[config.mk]
export PLATFORM = asap7
export DESIGN_NAME = uart_tx_ctrl_flat
export DESIGN_NICKNAME = d
export VERILOG_FILES = /design/src/rtl/uart_tx_ctrl_if.sv /design/src/rtl/uart_tx_ctrl.sv /design/src/flat_wrapper.sv
export SDC_FILE = /design/constraint.sdc
export NUM_CORES = 1
export LEC_CHECK = 0
export BUFFER_PORTS_ARGS = -buffer_cell BUFx2_ASAP7_75t_R
export CAP_MARGIN = 20
export CORE_UTILIZATION = 25
export CORNER = BC
export DETAILED_ROUTE_END_ITERATION = 6
export PLACE_DENSITY = 0.52
export SYNTH_ARGS = -nofsm -noshare
export SYNTH_HDL_FRONTEND = slang
export SYNTH_SLANG_ARGS = --single-unit
[constraint.sdc]
# times in ps, capacitances in fF
create_clock -name apb_clk_in -period 285 [get_ports apb_clk_in]
set_clock_uncertainty 10 [all_clocks]
set_input_delay 57 -clock apb_clk_in [delete_from_list [all_inputs] [get_ports apb_clk_in]]
set_output_delay 57 -clock apb_clk_in [all_outputs]
set_load 0.5 [all_outputs]
[src/rtl/uart_tx_ctrl_if.sv]
// uart_tx_ctrl_if: character-in / serial-out signal bundle for the UART transmitter.
// The afe_in/cts_in pair only exists when UART_TX_AFE_EN is defined.
interface uart_tx_ctrl_if;
  logic       bclk_tick_in;
  logic       tx_en_in;
  logic       thr_valid_in;
  logic [7:0] thr_data_in;
  logic       thr_pop_out;
  logic [1:0] wls_in;
  logic       stb_in;
  logic       pen_in;
  logic       eps_in;
  logic       sp_in;
  logic       bc_in;
`ifdef UART_TX_AFE_EN
  logic       afe_in;
  logic       cts_in;
`endif
  logic       uart_txd_out;
  logic       tx_busy_out;
  logic       temt_out;

  modport master (
`ifdef UART_TX_AFE_EN
    output afe_in,
    output cts_in,
`endif
    output bclk_tick_in,
    output tx_en_in,
    output thr_valid_in,
    output thr_data_in,
    output wls_in,
    output stb_in,
    output pen_in,
    output eps_in,
    output sp_in,
    output bc_in,
    input  thr_pop_out,
    input  uart_txd_out,
    input  tx_busy_out,
    input  temt_out
  );

  modport slave (
`ifdef UART_TX_AFE_EN
    input  afe_in,
    input  cts_in,
`endif
    input  bclk_tick_in,
    input  tx_en_in,
    input  thr_valid_in,
    input  thr_data_in,
    input  wls_in,
    input  stb_in,
    input  pen_in,
    input  eps_in,
    input  sp_in,
    input  bc_in,
    output thr_pop_out,
    output uart_txd_out,
    output tx_busy_out,
    output temt_out
  );
endinterface

[src/rtl/uart_tx_ctrl.sv]
// uart_tx_ctrl: UART transmit sequencer. Pulls one character per frame from the
// holding register, serialises start/data/parity/stop at OVERSAMPLE bclk ticks per bit.
// Optional build macro UART_TX_AFE_EN: auto flow control (afe_in/cts_in) gates frame starts.
//
// state     | meaning
// ----------|--------------------------------------------------------------
// ST_IDLE   | line high, waiting for a character on a bclk tick
// ST_START  | start bit (low), OVERSAMPLE ticks
// ST_DATA   | wls+5 data bits, LSB first
// ST_PARITY | one parity bit (only when parity was enabled at frame start)
// ST_STOP   | stop bit(s): 1, 1.5 or 2 bit times; may chain straight into START
module uart_tx_ctrl #(
  parameter int OVERSAMPLE = 16
) (
  input  logic          apb_clk_in,
  input  logic          apb_rst_in,
  uart_tx_ctrl_if.slave tx_if
);

  typedef enum logic [2:0] {
    ST_IDLE   = 3'd0,
    ST_START  = 3'd1,
    ST_DATA   = 3'd2,
    ST_PARITY = 3'd3,
    ST_STOP   = 3'd4
  } state_t;

  localparam logic [3:0] TC_FULL = 4'(OVERSAMPLE - 1);
  localparam logic [3:0] TC_HALF = 4'(OVERSAMPLE / 2 - 1);

  state_t     state_q, state_d;
  logic [3:0] tick_cnt_q, tick_cnt_d;
  logic [2:0] bit_idx_q, bit_idx_d;
  logic       stop_second_q, stop_second_d;
  logic       txd_q, txd_d;
  logic [7:0] data_q;
  logic [1:0] wls_q;
  logic       stb_q, pen_q, eps_q, sp_q;
  logic       flow_ok, start_ok, pop;
  logic       bit_end, last_bit, stop_first_end, stop_end;
  logic [3:0] stop_tc;
  logic [7:0] data_mask;
  logic       par_xor, parity_bit;

`ifdef UART_TX_AFE_EN
  assign flow_ok = ~(tx_if.afe_in & ~tx_if.cts_in);
`else
  assign flow_ok = 1'b1;
`endif

  // reset gate keeps the combinational pop quiet while apb_rst_in is high
  assign start_ok = ~apb_rst_in & tx_if.bclk_tick_in & tx_if.tx_en_in &
                    tx_if.thr_valid_in & flow_ok;

  assign bit_end        = tx_if.bclk_tick_in & (tick_cnt_q == TC_FULL);
  assign last_bit       = (bit_idx_q == ({1'b0, wls_q} + 3'd4));
  // second stop period is a half bit only for 5-bit words with stb set
  assign stop_tc        = (wls_q == 2'd0) ? TC_HALF : TC_FULL;
  assign stop_first_end = bit_end & ~stop_second_q & stb_q;
  assign stop_end       = tx_if.bclk_tick_in &
                          (stop_second_q ? (tick_cnt_q == stop_tc)
                                         : (~stb_q & (tick_cnt_q == TC_FULL)));

  assign data_mask  = 8'hFF >> (2'd3 - wls_q);
  assign par_xor    = ^(data_q & data_mask);
  assign parity_bit = sp_q ? ~eps_q : (eps_q ? par_xor : ~par_xor);

  // State register
  always_ff @(posedge apb_clk_in or posedge apb_rst_in) begin
    if (apb_rst_in) state_q <= ST_IDLE;
    else            state_q <= state_d;
  end

  // Next state, pop strobe and the next line level
  always_comb begin
    state_d = state_q;
    pop     = 1'b0;
    if (!tx_if.tx_en_in) begin
      state_d = ST_IDLE;
    end else begin
      case (state_q)
        ST_IDLE: begin
          if (start_ok) begin
            state_d = ST_START;
            pop     = 1'b1;
          end
        end
        ST_START: begin
          if (bit_end) state_d = ST_DATA;
        end
        ST_DATA: begin
          if (bit_end && last_bit) state_d = pen_q ? ST_PARITY : ST_STOP;
        end
        ST_PARITY: begin
          if (bit_end) state_d = ST_STOP;
        end
        ST_STOP: begin
          if (stop_end) begin
            if (start_ok) begin
              state_d = ST_START;
              pop     = 1'b1;
            end else begin
              state_d = ST_IDLE;
            end
          end
        end
        default: state_d = ST_IDLE;
      endcase
    end

    case (state_d)
      ST_START:  txd_d = 1'b0;
      ST_DATA:   txd_d = data_q[bit_idx_d];
      ST_PARITY: txd_d = parity_bit;
      default:   txd_d = 1'b1;
    endcase
  end

  // Tick counter, bit index and stop-phase flag next values
  always_comb begin
    tick_cnt_d    = tick_cnt_q;
    bit_idx_d     = bit_idx_q;
    stop_second_d = stop_second_q;
    if (!tx_if.tx_en_in || state_q == ST_IDLE) begin
      tick_cnt_d    = 4'd0;
      bit_idx_d     = 3'd0;
      stop_second_d = 1'b0;
    end else begin
      if (tx_if.bclk_tick_in) begin
        tick_cnt_d = ((tick_cnt_q == TC_FULL) || stop_end) ? 4'd0 : tick_cnt_q + 4'd1;
      end
      if (state_q != ST_DATA)            bit_idx_d = 3'd0;
      else if (bit_end && !last_bit)     bit_idx_d = bit_idx_q + 3'd1;
      if (state_q != ST_STOP || stop_end) stop_second_d = 1'b0;
      else if (stop_first_end)           stop_second_d = 1'b1;
    end
  end

  // Counter registers
  always_ff @(posedge apb_clk_in or posedge apb_rst_in) begin
    if (apb_rst_in) begin
      tick_cnt_q    <= 4'd0;
      bit_idx_q     <= 3'd0;
      stop_second_q <= 1'b0;
    end else begin
      tick_cnt_q    <= tick_cnt_d;
      bit_idx_q     <= bit_idx_d;
      stop_second_q <= stop_second_d;
    end
  end

  // Registered serial line; break overrides whatever the FSM wants to send
  always_ff @(posedge apb_clk_in or posedge apb_rst_in) begin
    if (apb_rst_in) txd_q <= 1'b1;
    else            txd_q <= tx_if.bc_in ? 1'b0 : txd_d;
  end

  // Character and frame format captured on the pop so mid-frame changes wait a frame
  always_ff @(posedge apb_clk_in or posedge apb_rst_in) begin
    if (apb_rst_in) begin
      data_q <= 8'h00;
      wls_q  <= 2'd0;
      stb_q  <= 1'b0;
      pen_q  <= 1'b0;
      eps_q  <= 1'b0;
      sp_q   <= 1'b0;
    end else if (pop) begin
      data_q <= tx_if.thr_data_in;
      wls_q  <= tx_if.wls_in;
      stb_q  <= tx_if.stb_in;
      pen_q  <= tx_if.pen_in;
      eps_q  <= tx_if.eps_in;
      sp_q   <= tx_if.sp_in;
    end
  end

  assign tx_if.thr_pop_out  = pop;
  assign tx_if.uart_txd_out = txd_q;
  assign tx_if.tx_busy_out  = (state_q != ST_IDLE);
  assign tx_if.temt_out     = (state_q == ST_IDLE) & ~tx_if.thr_valid_in;

endmodule

[src/flat_wrapper.sv]
// flat-port wrapper written by rule: the top's interface ports become plain ports
module uart_tx_ctrl_flat 
#(
  parameter int OVERSAMPLE = 16
)
  (apb_clk_in, apb_rst_in, tx_if_bclk_tick_in, tx_if_tx_en_in, tx_if_thr_valid_in, tx_if_thr_data_in, tx_if_wls_in, tx_if_stb_in, tx_if_pen_in, tx_if_eps_in, tx_if_sp_in, tx_if_bc_in, tx_if_thr_pop_out, tx_if_uart_txd_out, tx_if_tx_busy_out, tx_if_temt_out);
  uart_tx_ctrl_if tx_if_i ();
  input  logic apb_clk_in;
  input  logic apb_rst_in;
  input wire logic [$bits(tx_if_i.bclk_tick_in)-1:0] tx_if_bclk_tick_in;
  input wire logic [$bits(tx_if_i.tx_en_in)-1:0] tx_if_tx_en_in;
  input wire logic [$bits(tx_if_i.thr_valid_in)-1:0] tx_if_thr_valid_in;
  input wire logic [$bits(tx_if_i.thr_data_in)-1:0] tx_if_thr_data_in;
  input wire logic [$bits(tx_if_i.wls_in)-1:0] tx_if_wls_in;
  input wire logic [$bits(tx_if_i.stb_in)-1:0] tx_if_stb_in;
  input wire logic [$bits(tx_if_i.pen_in)-1:0] tx_if_pen_in;
  input wire logic [$bits(tx_if_i.eps_in)-1:0] tx_if_eps_in;
  input wire logic [$bits(tx_if_i.sp_in)-1:0] tx_if_sp_in;
  input wire logic [$bits(tx_if_i.bc_in)-1:0] tx_if_bc_in;
  output wire logic [$bits(tx_if_i.thr_pop_out)-1:0] tx_if_thr_pop_out;
  output wire logic [$bits(tx_if_i.uart_txd_out)-1:0] tx_if_uart_txd_out;
  output wire logic [$bits(tx_if_i.tx_busy_out)-1:0] tx_if_tx_busy_out;
  output wire logic [$bits(tx_if_i.temt_out)-1:0] tx_if_temt_out;
  assign tx_if_i.bclk_tick_in = tx_if_bclk_tick_in;
  assign tx_if_i.tx_en_in = tx_if_tx_en_in;
  assign tx_if_i.thr_valid_in = tx_if_thr_valid_in;
  assign tx_if_i.thr_data_in = tx_if_thr_data_in;
  assign tx_if_i.wls_in = tx_if_wls_in;
  assign tx_if_i.stb_in = tx_if_stb_in;
  assign tx_if_i.pen_in = tx_if_pen_in;
  assign tx_if_i.eps_in = tx_if_eps_in;
  assign tx_if_i.sp_in = tx_if_sp_in;
  assign tx_if_i.bc_in = tx_if_bc_in;
  assign tx_if_thr_pop_out = tx_if_i.thr_pop_out;
  assign tx_if_uart_txd_out = tx_if_i.uart_txd_out;
  assign tx_if_tx_busy_out = tx_if_i.tx_busy_out;
  assign tx_if_temt_out = tx_if_i.temt_out;
  uart_tx_ctrl #(.OVERSAMPLE(OVERSAMPLE)) u_core (.apb_clk_in(apb_clk_in), .apb_rst_in(apb_rst_in), .tx_if(tx_if_i));
endmodule
==> results of run 1 <==
==> worst max-delay path, cell delays in order (launching register included) <==
cell,delay (ps)
DFFASRHQNx1,51
NAND2x1,17
XNOR2x2,26
AO21x1,17
AO21x2,23
NAND2x2,11
INVx1,7
BUFx2,13
==> cells by family after synthesis <==
kind of cell    after synthesis
other cells                   1
flops                        26
buf+inv                      24
simple gates                 54
xor+xnor                     13
compound gates               42
==> stage by stage <==
step / power [mW] / hold slack, ps
after floorplan: 0.267 / 38.4
after global placement: 0.285 / 39.9
after detailed placement: 0.285 / 40.0
after CTS: 0.350 / 17.5
after global routing: 0.361 / 15.2
final: 0.347 / 18.1
==> what timing repair did <==
item                                    4_1_cts  5_1_grt
endpoints found under the setup margin        1        1
resized for setup                             1        1
pin swaps                                     1        0
gates cloned                                  0        0
hold buffers                                  0        0
setup buffers                                 4        0
==> power breakdown <==
part | internal [mW] | switching, mW
sequential | 0.126 | 0.0174
combinational | 0.0897 | 0.0517
clock | 0.0167 | 0.0455
total | 0.232 | 0.115
==> cell usage after synthesis, types with 3 or more instances <==
| library cell | n | area, um2 |
|---|---|---|
| XNOR2x2 | 9 | 1.44 |
| INVx1 | 15 | 0.656 |
| AND2x2 | 7 | 0.612 |
| DFFASRHQNx1 | 26 | 9.86 |
| XOR2x2 | 4 | 0.642 |
| NOR2x1 | 4 | 0.350 |
| AO32x1 | 3 | 0.350 |
| AO21x1 | 9 | 0.787 |
| AND3x1 | 7 | 0.612 |
| NAND2x1 | 22 | 1.92 |
| OA21x2 | 15 | 1.53 |
| OAI21x1 | 6 | 0.700 |
| AOI21x1 | 4 | 0.467 |
==> how the worst max path moves through the flow <==
stage,startpoint,end,slack (ps)
2_1_floorplan,u_core.wls_q[1]$_DFFE_PP0P_,tx_if_thr_pop_out,20
3_3_place_gp,tx_if_bclk_tick_in,u_core.tx_if.uart_txd_out$_DFF_PP1_,11
3_5_place_dp,tx_if_bclk_tick_in,u_core.tx_if.uart_txd_out$_DFF_PP1_,11
4_1_cts,u_core.wls_q[1]$_DFFE_PP0P_,tx_if_thr_pop_out,8
5_1_grt,u_core.wls_q[1]$_DFFE_PP0P_,tx_if_thr_pop_out,3
6_report,u_core.wls_q[1]$_DFFE_PP0P_,tx_if_thr_pop_out,13
==> layout make-up <==
type,instances,area (um2)
tie,26,1.14
multi-input combinational,109,11.9
clock buffer,3,0.219
tap,70,2.04
clock inverter,1,0.0729
fill,465,62.0
timing repair buffer,35,2.73
inverter,17,0.816
sequential,26,9.86
==> flip-flops by register name, indices dropped and copies added, names as in the netlist <==
register                   count
u_core.data_q                  8
u_core.state_q                 3
u_core.bit_idx_q               3
u_core.eps_q                   1
u_core.tick_cnt_q              4
u_core.tx_if.uart_txd_out      1
u_core.pen_q                   1
u_core.stop_second_q           1
u_core.sp_q                    1
u_core.wls_q                   2
u_core.stb_q                   1
==> per-layer routing <==
layer / routed length [um] / part of all wire
M2: 207 / 0.47
M3: 186 / 0.43
M4: 28 / 0.064
M5: 14 / 0.032
M6: 0 / 0
M7: 0 / 0
==> impl_metrics.ini, run 1 <==
[timing]
max_freq_mhz = 3680
setup_ws_ps = 13.2
finalCritPeriodShare = 0.954
period_needed_ps = 272
rsz0062_at_grt = false
setup_viol = 0
max_slew_margin = 0.783
setup_tns_ps = 0
hold_violations = 0
finalMaxSlewViolations = 0
tightest_slew_ps = 69.4

[synth]
syn_area_um2 = 23.3
synth-xor-area-share = 0.0894
ys_types = 36
ys_warn_count = 1
ys.flop_type = DFFASRHQNx1
synthCells = 160
synth_fa_ha_area_frac = 0
ys_seq_area_frac = 0.423
synth-compound-area-share = 0.199
syn_area_per_cell_um2 = 0.146
ys_ff_latch = 26
synthSimpleGateAreaFrac = 0.220
async_flop_share = 1.00
synth_comb_area_leader = simple AND/OR/NAND/NOR gates

[grt]
use_m4 = 0.0109
grt_start_max_net_pins = 27
grt_pass1_wl_um = 730
grt.total_usage = 0.0417
grt_pass1_vias = 1527
m3_usage = 0.0723
use_m2 = 0.106
overflow = 0
grt.busiest_layer = M2

[hold_path]
hold_path_depth = 2
hold_end = u_core.data_q[0]$_DFFE_PP0P_
hp-class = in2reg
hold_start = tx_if_thr_data_in[0]

[floorplan]
die-area_um2 = 136
initial_utilization = 0.257
core_um2 = 90.8
rows = 35
fp.dieW_um = 11.7
ios = 24
die_y_um = 11.7

[cts]
clockBufferDepth = 2
cts_sinks = 26
path_clk_slew_ps = 36
cts_tree = built
cts_max_level = 1
cts_buffers = 3
worstSkewPairLatency_ps = 39
cts-root-buf = BUFx2

[power]
p_leak_nw = 15.0
p_per_area_mw_per_mm2 = 12100
vdd_ir_drop_max_uv = 2880

[routing]
routed_wl_um = 437
antenna_left = 0
drt_iter0_drc = 7
via_per_inst = 5.57
vias = 1599
wire_per_inst_um = 1.52
drc = 0
dr.pass1.iters = 2

[critical_path]
r2r-end = u_core.tx_if.uart_txd_out$_DFF_PP1_
endpoint_kind = output port
r2r-start = u_core.wls_q[1]$_DFFE_PP0P_
path_class = reg2out
worst-path-max-fanout = 3
cp-start-kind = flip-flop
arrival_ps = 205
r2r_slack_ps = 22
ff2ff_path_depth = 10
cp.required_ps = 218

[final_layout]
antenna_cells = 0
areaGrowthSynthToFinish_pct = 23.5
mostFrequentLayoutCells = 26 x BUFx2, 26 x DFFASRHQNx1, 26 x TIEHIx1
design_area_um2 = 28.8
postLayoutCoreUtil = 0.317
finalNetCount = 238
fin_cells = 287
drive_gt1_frac = 0.410

[placed_design]
dpl_cell_area_um2 = 28.1
port_buffers = 23
gp_congestion = 0.566
place_hpwl_um = 333
pre_cts_slack_ps = 10.8
dp.cells = 279

[job]
cap_violations = 0

[run_status]
status = finished, final reports clean
(Power assumes the default switching activity.)
==> run 2, diff against run 1 <==
--- a/config.mk
+++ b/config.mk
@@ -10,7 +10,7 @@
 export CORE_UTILIZATION = 25
 export CORNER = BC
 export DETAILED_ROUTE_END_ITERATION = 6
-export PLACE_DENSITY = 0.52
+export PLACE_DENSITY_LB_ADDON = 0.05
 export SYNTH_ARGS = -nofsm -noshare
 export SYNTH_HDL_FRONTEND = slang
 export SYNTH_SLANG_ARGS = --single-unit
==> run 2 against run 1 <==
  * Clock power fell by 8.8%
  * Largest cell class unchanged
  * Hold slack improved by 2.2 ps
  * Critical endpoint unchanged
  * Power fell by 2.1%
  * Sequential cell count did not move
  * Sequential power barely moved
  * Setup slack got worse by 1.9 ps
  * Die area did not move
  * Maximum frequency fell by 0.71%
  * Global-route usage rose by 0.20 points
==> impl_metrics.ini, run 2 (synthesis gave the netlist of run 1 again) <==
[grt]
grt.total_usage = 0.0437
overflow = 0
grt_start_max_net_pins = 27
grt_pass1_wl_um = 745
grt_pass1_vias = 1504

[routing]
drc = 0
dr.pass1.iters = 2
drt_iter0_drc = 42
antenna_left = 0
wire_per_inst_um = 1.65
routed_wl_um = 470
via_per_inst = 5.59
vias = 1588

[timing]
max_slew_margin = 0.810
hold_violations = 0
setup_tns_ps = 0
max_freq_mhz = 3650
fin_hold_ws_ps = 20.3
period_needed_ps = 274
tightest_slew_ps = 60.9
setup_viol = 0
finalMaxSlewViolations = 0
finalCritPeriodShare = 0.960
rsz0062_at_grt = false

[critical_path]
cp.required_ps = 218
path_class = reg2out
cp-start-kind = flip-flop
endpoint_kind = output port
arrival_ps = 207
crit_path_top_delay_cell = DFFASRHQNx1
path_cells = NAND2x1, XNOR2x2, AO21x1, AO21x1, NAND2x1, INVx1, BUFx2
crit_path_max_incr_delay_ps = 54
worst-path-max-fanout = 3

[power]
p_leak_nw = 14.7
p_per_area_mw_per_mm2 = 11900
p_sw_uw = 112
pwr-share-seq = 0.425
switching_share = 0.331
vdd_ir_drop_max_uv = 2470
p_comb_frac = 0.408
pwr-share-clk = 0.167
internal_power_uw = 227

[cts]
worstSkewPairLatency_ps = 37
cts_max_level = 1
clockBufferDepth = 2
cts_tree = built
cts_sinks = 26
cts_buffers = 3
cts-root-buf = BUFx2
path_clk_slew_ps = 33

[final_layout]
seq_area_um2 = 9.86
finalNetCount = 236
drive_gt1_frac = 0.397
antenna_cells = 0
multi_input_area_um2 = 11.9
top_register = u_core.data_q
largest_reg_flops = 8
top_regs = u_core.data_q x8, u_core.tick_cnt_q x4
mostFrequentLayoutCells = 26 x BUFx2, 26 x DFFASRHQNx1, 26 x TIEHIx1
areaGrowthSynthToFinish_pct = 22.2
fillerInstances = 455

[run_status]
status = finished, final reports clean

[placed_design]
place_hpwl_um = 366
gp_congestion = 0.529
port_buffers = 23

[floorplan]
rows = 35
initial_utilization = 0.257
core_um2 = 90.8
fp.dieW_um = 11.7
die_y_um = 11.7
die-area_um2 = 136
ios = 24

[job]
cap_violations = 0

[hold_path]
hp-class = in2reg
[run 2: final cells by class]
cell class                 instances  share of cell area
clock buffer                       3             0.00768
inverter                          17              0.0292
multi-input combinational        109               0.416
sequential                        26               0.346
tap                               70              0.0716
tie                               26              0.0399
timing repair buffer              33              0.0896
[run 2: repair_timing]
action,in CTS,in global routing
setup endpoints to repair,1,1
resized for setup,0,1
setup buffers,2,0
hold buffers,0,0
pin swaps,1,0
[run 2: per-layer routing]
layer	GRT usage	vias to the layer above	routed length (um)
M7	0	-	0
M6	0	0	0
M5	0.0116	0	12
M4	0.0148	13	26
M3	0.0773	62	204
M2	0.111	894	227
M1	-	619	-
[run 2: power groups by stage]
stage / Clock (mW) / Combinational [mW] / Sequential (mW)
6_report: 0.0567 / 0.139 / 0.144
5_1_grt: 0.0621 / 0.145 / 0.146
4_1_cts: 0.0591 / 0.140 / 0.145
3_5_place_dp: 0 / 0.136 / 0.150
3_3_place_gp: 0 / 0.136 / 0.150
2_1_floorplan: 0 / 0.121 / 0.145
[run 2: worst max-delay path, delay by kind of cell (launching register included)]
| kind | cells | cell delay, ps |
|---|---|---|
| xor+xnor | 1 | 26 |
| buf+inv | 2 | 20 |
| compound gates | 2 | 38 |
| simple gates | 2 | 30 |
| flops | 1 | 54 |
[run 2: worst paths after layout]
| path | start | endpoint | slack [ps] | depth (start not counted) |
|---|---|---|---|---|
| min in group asynchronous | apb_rst_in | u_core.stb_q$_DFFE_PP0P_ | 28 | 3 |
| worst max register to register | u_core.wls_q[1]$_DFFE_PP0P_ | u_core.tx_if.uart_txd_out$_DFF_PP1_ | 20 | 10 |
| worst max-delay path | u_core.wls_q[0]$_DFFE_PP0P_ | tx_if_thr_pop_out | 11 | 7 |
| worst min register to register | u_core.sp_q$_DFFE_PP0P_ | u_core.sp_q$_DFFE_PP0P_ | 41 | 2 |
| max in group asynchronous | apb_rst_in | u_core.tx_if.uart_txd_out$_DFF_PP1_ | 202 | 3 |
| worst min-delay path | tx_if_thr_data_in[0] | u_core.data_q[0]$_DFFE_PP0P_ | 20 | 2 |
[run 2: metrics by stage]
stage	power [mW]	area [um2]	setup slack, ps	utilization	cells
after floorplan	0.267	24.4	19.8	-	185
after global placement	0.285	28.1	12.0	0.309	279
after detailed placement	0.286	28.1	10.2	0.309	279
after CTS	0.344	28.5	5.09	0.313	284
after global routing	0.354	28.5	2.37	0.314	284
final	0.340	28.5	11.3	0.314	284
==> run 3, diff against run 2 <==
--- a/config.mk
+++ b/config.mk
@@ -10,7 +10,8 @@
 export CORE_UTILIZATION = 25
 export CORNER = BC
 export DETAILED_ROUTE_END_ITERATION = 6
-export PLACE_DENSITY_LB_ADDON = 0.05
+export PLACE_DENSITY = 0.5
 export SYNTH_ARGS = -nofsm -noshare
 export SYNTH_HDL_FRONTEND = slang
 export SYNTH_SLANG_ARGS = --single-unit
+export TNS_END_PERCENT = 50
==> run 3 against run 2 <==
  * Sequential share of layout area is 0.37 points lower
  * Clock-buffer cell count stayed put
  * Routed wire length is 8.3% lower
  * Maximum frequency is 0.29% lower
  * First-iteration DRC count is 17% higher
  * Sequential cell count stayed put
  * Largest cell class unchanged
  * Highest routed layer unchanged
==> impl_metrics.ini, run 3 (synthesis gave the netlist of run 1 again) <==
[critical_path]
r2r-end = u_core.tx_if.uart_txd_out$_DFF_PP1_
worst-path-max-fanout = 5
arrival_ps = 303
ff2ff_path_depth = 11
cp-start-kind = flip-flop
path_class = reg2reg
endpoint_kind = flip-flop
r2r-start = u_core.wls_q[1]$_DFFE_PP0P_
r2r_slack_ps = 11
cp.required_ps = 313

[final_layout]
largest_reg_flops = 8
areaGrowthSynthToFinish_pct = 23.5
fin_cells = 287
multi_input_area_um2 = 11.9
antenna_cells = 0
fillerInstances = 473
finalNetCount = 239
top_regs = u_core.data_q x8, u_core.tick_cnt_q x4
seq_area_um2 = 9.86
drive_gt1_frac = 0.406
mostFrequentLayoutCells = 26 x BUFx2, 26 x DFFASRHQNx1, 26 x TIEHIx1
top_register = u_core.data_q

[timing]
finalCritPeriodShare = 0.963
setup_tns_ps = 0
rsz0062_at_grt = false
setup_viol = 0
max_freq_mhz = 3640
tightest_slew_ps = 71.7
max_slew_margin = 0.776
finalMaxSlewViolations = 0
hold_violations = 0
period_needed_ps = 274

[power]
vdd_ir_drop_max_uv = 2340
p_comb_frac = 0.415
pwr-share-seq = 0.422
p_leak_nw = 15.0
p_per_area_mw_per_mm2 = 11800
p_sw_uw = 110
internal_power_uw = 230
pwr-share-clk = 0.163
switching_share = 0.322

[routing]
vias = 1564
wire_per_inst_um = 1.50
drt_iter0_drc = 49
routed-wl-m4_um = 23
wl_m3_um = 180
dr.pass1.iters = 2
routed_wl_um = 431
drc = 0
antenna_left = 0
via_per_inst = 5.45
drt-m2-wl_um = 212

[grt]
grt_start_max_net_pins = 27
grt_pass1_vias = 1463
overflow = 0
grt_pass1_wl_um = 722
grt.total_usage = 0.0414

[hold_path]
hold_start = tx_if_thr_data_in[2]
hold_path_depth = 2
hold_end = u_core.data_q[2]$_DFFE_PP0P_
hp-class = in2reg

[cts]
cts_sinks = 26
hold_buffers = 0
cts-root-buf = BUFx2
cts_max_level = 1
worstSkewPairLatency_ps = 37
path_clk_slew_ps = 32
cts_buffers = 3
cts_tree = built
clockBufferDepth = 2

[job]
cap_violations = 0

[floorplan]
rows = 35
ios = 24
initial_utilization = 0.257
die_y_um = 11.7
die-area_um2 = 136
fp.dieW_um = 11.7
core_um2 = 90.8

[placed_design]
dp.cells = 278
gp_congestion = 0.538
port_buffers = 23
place_hpwl_um = 335

[run_status]
status = finished, final reports clean
## run 3: per-layer routing
layer,vias to the layer above,part of all wire,track usage
M1,625,-,-
M2,877,0.49,0.109
M3,51,0.42,0.0685
M4,11,0.053,0.0109
M5,0,0.032,0.0159
M6,0,0,0
M7,-,0,0
## run 3: final cells by class
class	count	share of cell area
tie cells	26	0.0395
inverters	17	0.0284
flip-flops and latches	26	0.342
repair buffers	36	0.0977
well taps	70	0.0709
multi-input cells	109	0.414
clock buffers	3	0.00759
## run 3: worst max-delay path: stages, from the launching register on
cell and delay (ps):
DFFASRHQNx1 49, BUFx3 17, BUFx3 15, XOR2x2 26
NOR3x1 15, OR3x2 33, AND2x4 21, NAND2x2 12
INVx3 8, OA211x2 22, OR4x1 25, AO32x1 21
## run 3: worst max-delay path by stage
| stage | startpoint | end | slack [ps] | cells after the start |
|---|---|---|---|---|
| 2_1_floorplan | u_core.wls_q[1]$_DFFE_PP0P_ | tx_if_thr_pop_out | 20 | 8 |
| 3_3_place_gp | tx_if_bclk_tick_in | u_core.tx_if.uart_txd_out$_DFF_PP1_ | 5 | 10 |
| 3_5_place_dp | tx_if_bclk_tick_in | u_core.tx_if.uart_txd_out$_DFF_PP1_ | 4 | 10 |
| 4_1_cts | u_core.wls_q[1]$_DFFE_PP0P_ | tx_if_thr_pop_out | 4 | 7 |
| 5_1_grt | u_core.wls_q[1]$_DFFE_PP0P_ | u_core.tx_if.uart_txd_out$_DFF_PP1_ | 2 | 11 |
| 6_report | u_core.wls_q[1]$_DFFE_PP0P_ | u_core.tx_if.uart_txd_out$_DFF_PP1_ | 11 | 11 |
## run 3: through the flow
stage	total power, mW	setup WS, ps	instance area [um2]	hold WS (ps)	util
4_1_cts	0.342	4.40	28.5	19.2	0.314
6_report	0.340	10.5	28.8	20.5	0.317
5_1_grt	0.355	2.25	28.8	17.0	0.317
2_1_floorplan	0.267	19.8	24.4	38.4	-
3_5_place_dp	0.283	4.22	28.0	39.7	0.308
3_3_place_gp	0.283	4.98	28.0	40.0	0.308
## run 3: repair_timing
| action | in CTS | in global routing |
|---|---|---|
| setup buffers | 3 | 3 |
| pin swaps | 0 | 1 |
| setup endpoints to repair | 1 | 1 |
| resized for setup | 1 | 0 |
## run 3: power by group through the flow
stage	combinational, mW	clock [mW]	sequential [mW]
final	0.141	0.0554	0.144
after global routing	0.148	0.0620	0.145
after CTS	0.140	0.0582	0.144
after detailed placement	0.135	0	0.149
after global placement	0.134	0	0.149
after floorplan	0.121	0	0.145
